--- src/rtl/alu_arbiter_sequencer.sv ---
// ============================================================================
// Module      : alu_arbiter_sequencer
// Description : Round-robin sharing of one registered ALU between two
//               requesters, with a single tagged valid/ready response channel.
// Revision    : 1.0 - initial release
// ============================================================================
`default_nettype none

module alu_arbiter_sequencer #(
    parameter int DATA_W = 32,
    parameter int CTRL_W = 6,
    parameter int MAX_OP = 23
) (
    input  logic              alu_clk,
    input  logic              alu_rst,
    input  logic              r0_valid,
    output logic              r0_ready,
    input  logic [CTRL_W-1:0] r0_op,
    input  logic [DATA_W-1:0] r0_a,
    input  logic [DATA_W-1:0] r0_b,
    input  logic              r1_valid,
    output logic              r1_ready,
    input  logic [CTRL_W-1:0] r1_op,
    input  logic [DATA_W-1:0] r1_a,
    input  logic [DATA_W-1:0] r1_b,
    output logic              rsp_valid,
    input  logic              rsp_ready,
    output logic              rsp_id,
    output logic [DATA_W-1:0] rsp_data,
    output logic [3:0]        rsp_flags,
    output logic              rsp_err,
    output logic [CTRL_W-1:0] alu_ctrl,
    output logic [DATA_W-1:0] alu_in_1,
    output logic [DATA_W-1:0] alu_in_2,
    input  logic [DATA_W-1:0] alu_rslt,
    input  logic [3:0]        alu_checks
);

    localparam logic [CTRL_W-1:0] c_max_op    = CTRL_W'(MAX_OP);
    localparam logic [3:0]        c_err_flags = 4'b0100;

    typedef enum logic [1:0] {
        S_IDLE  = 2'd0,
        S_ISSUE = 2'd1,
        S_WAIT  = 2'd2,
        S_RESP  = 2'd3
    } state_t;

    state_t              state_q, state_d;
    logic                rr_ptr_q, rr_ptr_d;
    logic                rsp_valid_q, rsp_valid_d;
    logic                rsp_id_q, rsp_id_d;
    logic [DATA_W-1:0]   rsp_data_q, rsp_data_d;
    logic [3:0]          rsp_flags_q, rsp_flags_d;
    logic                rsp_err_q, rsp_err_d;
    logic [CTRL_W-1:0]   alu_ctrl_q, alu_ctrl_d;
    logic [DATA_W-1:0]   alu_in_1_q, alu_in_1_d;
    logic [DATA_W-1:0]   alu_in_2_q, alu_in_2_d;

    logic                w_winner;
    logic                w_accept;
    logic                w_illegal;
    logic [CTRL_W-1:0]   w_op;
    logic [DATA_W-1:0]   w_a;
    logic [DATA_W-1:0]   w_b;

    // Tie goes to the pointer; a lone requester wins regardless of it.
    assign w_winner  = (r0_valid && r1_valid) ? rr_ptr_q : r1_valid;
    assign w_accept  = (state_q == S_IDLE) && (r0_valid || r1_valid) && !alu_rst;
    assign w_op      = w_winner ? r1_op : r0_op;
    assign w_a       = w_winner ? r1_a  : r0_a;
    assign w_b       = w_winner ? r1_b  : r0_b;
    assign w_illegal = (w_op > c_max_op);

    assign r0_ready  = w_accept && !w_winner;
    assign r1_ready  = w_accept &&  w_winner;

    always_comb begin
        state_d     = state_q;
        rr_ptr_d    = rr_ptr_q;
        rsp_valid_d = rsp_valid_q;
        rsp_id_d    = rsp_id_q;
        rsp_data_d  = rsp_data_q;
        rsp_flags_d = rsp_flags_q;
        rsp_err_d   = rsp_err_q;
        alu_ctrl_d  = alu_ctrl_q;
        alu_in_1_d  = alu_in_1_q;
        alu_in_2_d  = alu_in_2_q;
        case (state_q)
            S_IDLE: begin
                if (w_accept) begin
                    rr_ptr_d = ~w_winner;
                    rsp_id_d = w_winner;
                    if (w_illegal) begin
                        // Bypass the ALU entirely so its inputs stay quiet.
                        rsp_data_d  = '0;
                        rsp_flags_d = c_err_flags;
                        rsp_err_d   = 1'b1;
                        rsp_valid_d = 1'b1;
                        state_d     = S_RESP;
                    end else begin
                        alu_ctrl_d  = w_op;
                        alu_in_1_d  = w_a;
                        alu_in_2_d  = w_b;
                        state_d     = S_ISSUE;
                    end
                end
            end
            S_ISSUE: state_d = S_WAIT;
            S_WAIT: begin
                rsp_data_d  = alu_rslt;
                rsp_flags_d = alu_checks;
                rsp_err_d   = 1'b0;
                rsp_valid_d = 1'b1;
                state_d     = S_RESP;
            end
            S_RESP: begin
                if (rsp_ready) begin
                    rsp_valid_d = 1'b0;
                    state_d     = S_IDLE;
                end
            end
            default: state_d = S_IDLE;
        endcase
    end

    always_ff @(posedge alu_clk or posedge alu_rst) begin
        if (alu_rst) begin
            state_q     <= S_IDLE;
            rr_ptr_q    <= 1'b0;
            rsp_valid_q <= 1'b0;
            rsp_id_q    <= 1'b0;
            rsp_data_q  <= '0;
            rsp_flags_q <= '0;
            rsp_err_q   <= 1'b0;
            alu_ctrl_q  <= '0;
            alu_in_1_q  <= '0;
            alu_in_2_q  <= '0;
        end else begin
            state_q     <= state_d;
            rr_ptr_q    <= rr_ptr_d;
            rsp_valid_q <= rsp_valid_d;
            rsp_id_q    <= rsp_id_d;
            rsp_data_q  <= rsp_data_d;
            rsp_flags_q <= rsp_flags_d;
            rsp_err_q   <= rsp_err_d;
            alu_ctrl_q  <= alu_ctrl_d;
            alu_in_1_q  <= alu_in_1_d;
            alu_in_2_q  <= alu_in_2_d;
        end
    end

    assign rsp_valid = rsp_valid_q;
    assign rsp_id    = rsp_id_q;
    assign rsp_data  = rsp_data_q;
    assign rsp_flags = rsp_flags_q;
    assign rsp_err   = rsp_err_q;
    assign alu_ctrl  = alu_ctrl_q;
    assign alu_in_1  = alu_in_1_q;
    assign alu_in_2  = alu_in_2_q;

endmodule

`default_nettype wire
--- config.mk ---
export PLATFORM = ihp-sg13g2
export DESIGN_NAME = alu_arbiter_sequencer
export DESIGN_NICKNAME = d
export VERILOG_FILES = /design/src/rtl/alu_arbiter_sequencer.sv
export SDC_FILE = /design/constraint.sdc
export NUM_CORES = 1
export LEC_CHECK = 0
export ABC_AREA = 1
export BUFFER_PORTS_ARGS = -buffer_cell sg13g2_buf_2
export CAP_MARGIN = 30
export CORE_MARGIN = 22
export CORE_UTILIZATION = 47
export CTS_BUF_LIST = sg13g2_buf_4 sg13g2_buf_8 sg13g2_buf_16
export DETAILED_ROUTE_END_ITERATION = 7
export PLACE_DENSITY = 0.82
export SYNTH_ARGS = -nofsm -noshare
export SYNTH_HDL_FRONTEND = slang
export SYNTH_SLANG_ARGS = --single-unit
--- constraint.sdc ---
create_clock -name alu_clk -period 3.5 [get_ports alu_clk]
set_input_delay 1.05 -clock alu_clk [delete_from_list [all_inputs] [get_ports alu_clk]]
set_output_delay 1.05 -clock alu_clk [all_outputs]
set_load 0.05 [all_outputs]
--- ihp-sg13g2_excerpts/config.mk ---
# From ihp-sg13g2/config.mk (excerpt)
# The design's config.mk overrides what is set with ?=.
export DONT_USE_CELLS += \
sg13g2_lgcp_1 \
sg13g2_sighold \
sg13g2_slgcp_1 \
sg13g2_dfrbp_2
export MIN_ROUTING_LAYER    ?= Metal2
export MAX_ROUTING_LAYER    ?= Metal5
--- ihp-sg13g2_excerpts/tech.lef ---
# From ihp-sg13g2/lef/sg13g2_tech.lef (excerpt)
LAYER Metal2
  TYPE ROUTING ;
  DIRECTION VERTICAL ;
  PITCH 0.48 ;
  WIDTH 0.20 ;
END Metal2
LAYER Metal3
  TYPE ROUTING ;
  DIRECTION HORIZONTAL ;
  PITCH 0.42 ;
  WIDTH 0.20 ;
END Metal3
LAYER Metal4
  TYPE ROUTING ;
  DIRECTION VERTICAL ;
  PITCH 0.48 ;
  WIDTH 0.20 ;
END Metal4
LAYER Metal5
  TYPE ROUTING ;
  DIRECTION HORIZONTAL ;
  PITCH 0.42 ;
  WIDTH 0.20 ;
END Metal5
# From ihp-sg13g2/lef/sg13g2_stdcell.lef (excerpt)
SITE CoreSite
  CLASS CORE ;
  SIZE 0.48 BY 3.78 ;
END CoreSite
--- ihp-sg13g2_excerpts/setRC.tcl ---
# From ihp-sg13g2/setRC.tcl (excerpt)
# kohm/um and pF/um, for estimates until the routed wires are extracted.
set_layer_rc -layer Metal2 -resistance 2.53519E-03 -capacitance 1.69121E-04
set_layer_rc -layer Metal3 -resistance 1.54329E-03 -capacitance 1.82832E-04
set_layer_rc -layer Metal4 -resistance 6.31424E-04 -capacitance 1.66454E-04
set_layer_rc -layer Metal5 -resistance 6.84051E-04 -capacitance 8.57431E-05
set_wire_rc -signal -resistance 2.07259E-03 -capacitance 1.73072E-04
set_wire_rc -clock -resistance 2.48603E-03 -capacitance 1.44812E-04
--- ihp-sg13g2_excerpts/cells.lib ---
/* Excerpt of the cell library that the flow read, with its values unchanged. It holds, for a
   selection of cell families, the type with the most total area after synthesis. Some cells of the
   worst setup path after layout are included. Delay tables are given for some arcs of that path,
   cut to the rows and columns near its slews and loads. Further tables are examples, with their
   first few index points only. Everything else is left out. */
/* ihp-sg13g2/lib/sg13g2_stdcell_typ_1p20V_25C.lib */
library (sg13g2_stdcell_typ_1p20V_25C) {
  delay_model : table_lookup;
  capacitive_load_unit (1,pf);
  leakage_power_unit : "1pW";
  time_unit : "1ns";
  voltage_unit : "1V";
  nom_temperature : 25;
  nom_voltage : 1.2;
  operating_conditions (sg13g2_stdcell_typ_1p20V_25C) {
    process : 1;
    temperature : 25;
    voltage : 1.2;
  }
  power_lut_template (POWER_7x7ds1) {
    variable_1 : input_transition_time;
    variable_2 : total_output_net_capacitance;
  }
  lu_table_template (TIMING_DELAY_7x7ds1) {
    variable_1 : input_net_transition;
    variable_2 : total_output_net_capacitance;
  }
  power_lut_template (passive_POWER_7x1ds1) {
    variable_1 : input_transition_time;
  }
  cell (sg13g2_buf_2) {
    area : 9.072;
    pin (X) {
      direction : "output";
      function : "A";
      timing () {
        related_pin : "A";
        timing_sense : positive_unate;
        timing_type : combinational;
        cell_rise (TIMING_DELAY_7x7ds1) {
          index_1 ("0.0186, 0.0966");
          index_2 ("0.001, 0.0468, 0.078");
          values ( \
            "0.0560683, 0.126202, 0.169967", \
            "0.0935084, 0.164723, 0.20844" \
          );
        }
      }
    }
    pin (A) {
      direction : "input";
      capacitance : 0.00261926;
    }
  }
  cell (sg13g2_buf_4) {
    area : 14.5152;
    cell_leakage_power : 337.354;
    pin (X) {
      direction : "output";
      function : "A";
    }
    pin (A) {
      direction : "input";
      capacitance : 0.00370215;
    }
  }
  cell (sg13g2_dfrbpq_1) {
    area : 48.9888;
    cell_leakage_power : 510.516;
    pin (Q) {
      direction : "output";
      function : "IQ";
    }
    pin (CLK) {
      direction : "input";
      capacitance : 0.00276968;
      internal_power () {
        rise_power (passive_POWER_7x1ds1) {
          index_1 ("0.0186, 0.0966, 0.174");
          values ( \
            "0.0110468, 0.0106605, 0.0106869" \
          );
        }
      }
    }
    pin (D) {
      direction : "input";
      capacitance : 0.00141962;
    }
    pin (RESET_B) {
      direction : "input";
      capacitance : 0.00508666;
    }
    ff (IQ,IQN) {
      clear : "RESET_B'";
      clocked_on : "CLK";
      next_state : "D";
    }
  }
  cell (sg13g2_inv_1) {
    area : 5.4432;
    pin (Y) {
      direction : "output";
      function : "!(A)";
      timing () {
        related_pin : "A";
        timing_sense : negative_unate;
        timing_type : combinational;
        cell_fall (TIMING_DELAY_7x7ds1) {
          index_1 ("0.0966, 0.174");
          index_2 ("0.001, 0.0234");
          values ( \
            "0.0396842, 0.11785", \
            "0.0504068, 0.151895" \
          );
        }
      }
    }
    pin (A) {
      direction : "input";
      capacitance : 0.00286745;
    }
  }
  cell (sg13g2_nand2_1) {
    area : 7.2576;
    cell_leakage_power : 81.2456;
    pin (Y) {
      direction : "output";
      function : "!(A*B)";
    }
    pin (A) {
      direction : "input";
      capacitance : 0.00288593;
    }
    pin (B) {
      direction : "input";
      capacitance : 0.00297812;
    }
  }
  cell (sg13g2_nor2_1) {
    area : 7.2576;
    pin (Y) {
      direction : "output";
      function : "!(A+B)";
      timing () {
        related_pin : "B";
        timing_sense : negative_unate;
        timing_type : combinational;
        cell_rise (TIMING_DELAY_7x7ds1) {
          index_1 ("0.0186, 0.0966");
          index_2 ("0.001, 0.0234, 0.039");
          values ( \
            "0.0354437, 0.167884, 0.257977", \
            "0.0583183, 0.203188, 0.293381" \
          );
        }
      }
    }
    pin (A) {
      direction : "input";
      capacitance : 0.00304068;
    }
    pin (B) {
      direction : "input";
      capacitance : 0.00291906;
    }
  }
  cell (sg13g2_nor3_2) {
    area : 16.3296;
    pin (Y) {
      direction : "output";
      function : "!(A+B+C)";
      timing () {
        related_pin : "B";
        timing_sense : negative_unate;
        timing_type : combinational;
        cell_rise (TIMING_DELAY_7x7ds1) {
          index_1 ("0.0186, 0.0966, 0.174");
          index_2 ("0.001, 0.0468, 0.078");
          values ( \
            "0.0646975, 0.269395, 0.406645", \
            "0.0892436, 0.298488, 0.43628", \
            "0.103805, 0.324675, 0.46273" \
          );
        }
      }
    }
    pin (A) {
      direction : "input";
      capacitance : 0.00575969;
    }
    pin (B) {
      direction : "input";
      capacitance : 0.0057518;
    }
    pin (C) {
      direction : "input";
      capacitance : 0.00557185;
    }
  }
  cell (sg13g2_o21ai_1) {
    area : 9.072;
    cell_leakage_power : 126.64;
    pin (Y) {
      direction : "output";
      function : "!((A1+A2)*B1)";
      internal_power () {
        related_pin : "B1";
        rise_power (POWER_7x7ds1) {
          index_1 ("0.0186, 0.0966, 0.174");
          index_2 ("0.001, 0.0234, 0.039");
          values ( \
            "0.00172614, 0.00224959, 0.00224182", \
            "0.00156982, 0.00200902, 0.00204874", \
            "0.00172095, 0.00186158, 0.00200056" \
          );
        }
      }
    }
    pin (A1) {
      direction : "input";
      capacitance : 0.00337155;
    }
    pin (A2) {
      direction : "input";
      capacitance : 0.0033406;
    }
    pin (B1) {
      direction : "input";
      capacitance : 0.00320963;
    }
  }
}
# Cells and area after synthesis, for the excerpt's cell types
# synth_cells_by_type
cell_type	n	area_um2
dfrbpq_1	112	5486.7
o21ai_1	136	1233.8
nand2_1	151	1095.9
buf_4	12	174.2
nor2_1	7	50.8
inv_1	8	43.5
buf_2	3	27.2
nor3_2	1	16.3
types not in the excerpt (11)	148	1437.0
total	578	9565.5

# Slew, load and delay along the final worst setup path
# With extracted wires. A load is pins plus wire; the timer also models wire resistance, so a delay can differ from the table's value at that load.
# layout_path_start
kind	input to output
port_arrival_ns	1.0500
# layout_arcs
cell_type	pins	edges	input_wire_delay_ns	input_transition_ns	load_cap_pF	cell_delay_ns
buf_2	A -> X	rise -> rise	0.0000	0.0001	0.0203	0.0766
nor2_1	B -> Y	rise -> fall	0.0001	0.0506	0.0066	0.0460
nor3_2	B -> Y	fall -> rise	0.0000	0.0324	0.0223	0.1644
inv_1	A -> Y	rise -> fall	0.0001	0.1700	0.0138	0.1070
nor2_1	B -> Y	fall -> rise	0.0001	0.0794	0.0067	0.0895
buf_2	A -> X	rise -> rise	0.0000	0.0805	0.0546	0.1670
# layout_path_end
arrival_time_ns	1.7018
required_ns	2.4500
path_slack_ns	0.7482

==> run metrics <==
Routed Antenna Nets 0; Tmin final 2.75 ns; initial detailed-routing violation count 287; critical path type in2out; WL Metal2 14000 µm; TNS Setup 0 ns; total track usage 0.0954; global route total overflow 0; final hold vios 0; drt wl/cell 27.7 µm; crit-path max FO 5; Mapped Nets 759; Post-Route WL 25600 µm; worst min-delay path class reg2reg; Cell variety after synth 19; post-synthesis cell area 0.00957 mm²; H-tree depth 4; Initial Util 0.480; tap cell count 0; area growth from synthesis to layout 36.2%; IR drop worst, VDD 10000 µV; total CTS buffers 17; sum of buffers and inverters on the critical path 3; CTS root buffer buf_8; core box area 0.0199 mm²; Seq cells post-synth 112; num ports 292; crit end category primary output; RSZ-0062 raised after global routing false; DRC 0; Metal4 WL 953 µm; crit-path max cell delay 0.17 ns; Clock Tree Buf Depth 2; Placer Congestion 0.571; top cell type's share of synthesized area 0.574; Slew headroom 0.867; Clock Skews 0.00406 ns; full die area 0.0348 mm²; Worst path slowest cell buf_2; Place WS 0.738 ns; Tcrit/Tclk final 0.786; Via Count 5043; register area share after synthesis 0.574; Max-cap violations 0; yosys warns 1; failing checks fanout limit; cts repair resizes 0; ratio of cells with drive above 1 in the final layout 0.341; dpl hpwl 21600 µm; crit path DAT 1.70 ns; number of nets in the layout 1107; Die Wd 187 µm; vias in the first global route 5101; CP delay by family, top buffers and inverters; PD cells 470 mW/mm²; wire length of the first global-routing pass 36600 µm; Worst setup SP type input pin; Syn Inst Count 578; hold_buf cts 0; Worst EP required 2.45 ns; CTS tree done; IO Port Bufs 291; final worst slack 0.748 ns; Clock Pin Slew Worst Setup and Hold Paths 0.03 ns; leak pwr 525 nW; Skew-Pair Late Insertion Delay 0.29 ns; biggest area consumer among synthesized cells dfrbpq_1; # rows 37; Sink Count 112; postcts setup bufs 0; pin count of the biggest net entering global routing 17; # fillers 1043; total power 6.12 mW; max-fanout violation count 1; syn avg cell area 16.5 µm²; Final setup violation count 0; DR pass1 iterations 4; Worst Tran Pin Value 0.333 ns; initial antenna violation count 0; Die Y 187 µm; Antenna diodes 0; outcome finished, violations left; fin. max-slew vios 0; Cell Chain, Critical Path buf_2 > nor2_1 > nor3_2 > inv_1 > nor2_1 > buf_2; Metal3 Wirelength 10600 µm; maximum clock rate 363 MHz; vias per cell 5.46; synth top area cells dfrbpq_1, o21ai_1, nand2_1, nand2b_1, nand3_1
[synth_stat cells, drive strengths merged]
cell type	number
nor3	1
a21o	2
buf	42
nor2	8
inv	10
mux2	2
nand2b	68
a21oi	3
nand3	39
dfrbpq	112
and2	1
nand2	154
o21ai	136
[worst reg2reg max path: cells and delay by family (launching register included)]
kind / cells / stage delay (ns)
AO/OA/AOI/OAI: 1 / 0.12
buffers and inverters: 5 / 0.77
flip-flops: 1 / 0.18
AND/OR/NAND/NOR: 6 / 0.62
[worst paths after layout]
path                             start           end  slack (ns)  depth (start not counted)
hold reg to reg            alu_ctrl[5]   alu_ctrl[5]        0.28                          1
setup reg to reg              rr_ptr_q   alu_in_1[1]        1.69                         12
max in group asynchronous      alu_rst  rsp_data[11]        1.61                          5
hold / removal             alu_ctrl[5]   alu_ctrl[5]        0.28                          1
setup / recovery              r1_valid      r1_ready        0.75                          6
min in group asynchronous      alu_rst  rsp_data[21]        1.14                          2
[power breakdown]
group          switching (mW)  internal, mW
logic                    1.65         0.652
clock network           0.346         0.683
registers               0.196          2.58
[kinds of logic after synthesis]
logic type / after synthesis / share of synthesized area
buf+inv: 52 / 0.0596
compound gates: 141 / 0.134
simple gates: 271 / 0.229
mux: 2 / 0.00379
flops: 112 / 0.574
[per-stage QoR]
step / std cells / hold WS (ns) / utilization / area, µm²
final: 924 / 0.278 / 0.653 / 13000
after global routing: 924 / 0.291 / 0.653 / 13000
after CTS: 924 / 0.281 / 0.653 / 13000
after detailed placement: 907 / 0.270 / 0.616 / 12300
after global placement: 907 / 0.269 / 0.616 / 12300
after floorplan: 578 / 0.280 / - / 9570
[cells in the final DEF, fill, tap and decap left out, types with 3 or more instances in the layout]
master	Yosys	layout
a21oi_1	3	3
buf_1	20	80
buf_16	0	16
buf_2	3	291
dfrbpq_1	112	112
inv_1	8	8
nand2_1	151	151
nand2_2	3	3
nand2b_1	68	68
nand3_1	39	39
nor2_1	7	7
o21ai_1	136	136
[sequential cells by signal (all words and copies together) (netlist names)]
name and count:
alu_ctrl 6, alu_in_1 32, rsp_flags 4, rsp_err 1
rr_ptr_q 1, rsp_id 1, state_q 2, alu_in_2 32
rsp_valid 1, rsp_data 32
[layer usage]
metal | vias to the layer above | GRT usage | part of all wire
Metal5 | - | 0 | 0
Metal1 | 2689 | - | -
Metal2 | 2282 | 0.251 | 0.55
Metal4 | 0 | 0.00171 | 0.037
Metal3 | 72 | 0.142 | 0.41
[area by class of cell]
type / instances / area (µm²) / area share
multi-input combinational: 414 / 3510 / 0.269
sequential: 112 / 5490 / 0.421
clock buffer: 17 / 749 / 0.0575
inverter: 10 / 58.1 / 0.00446
timing repair buffer: 371 / 3220 / 0.247
Note: power is estimated with default switching activity, not from simulation.
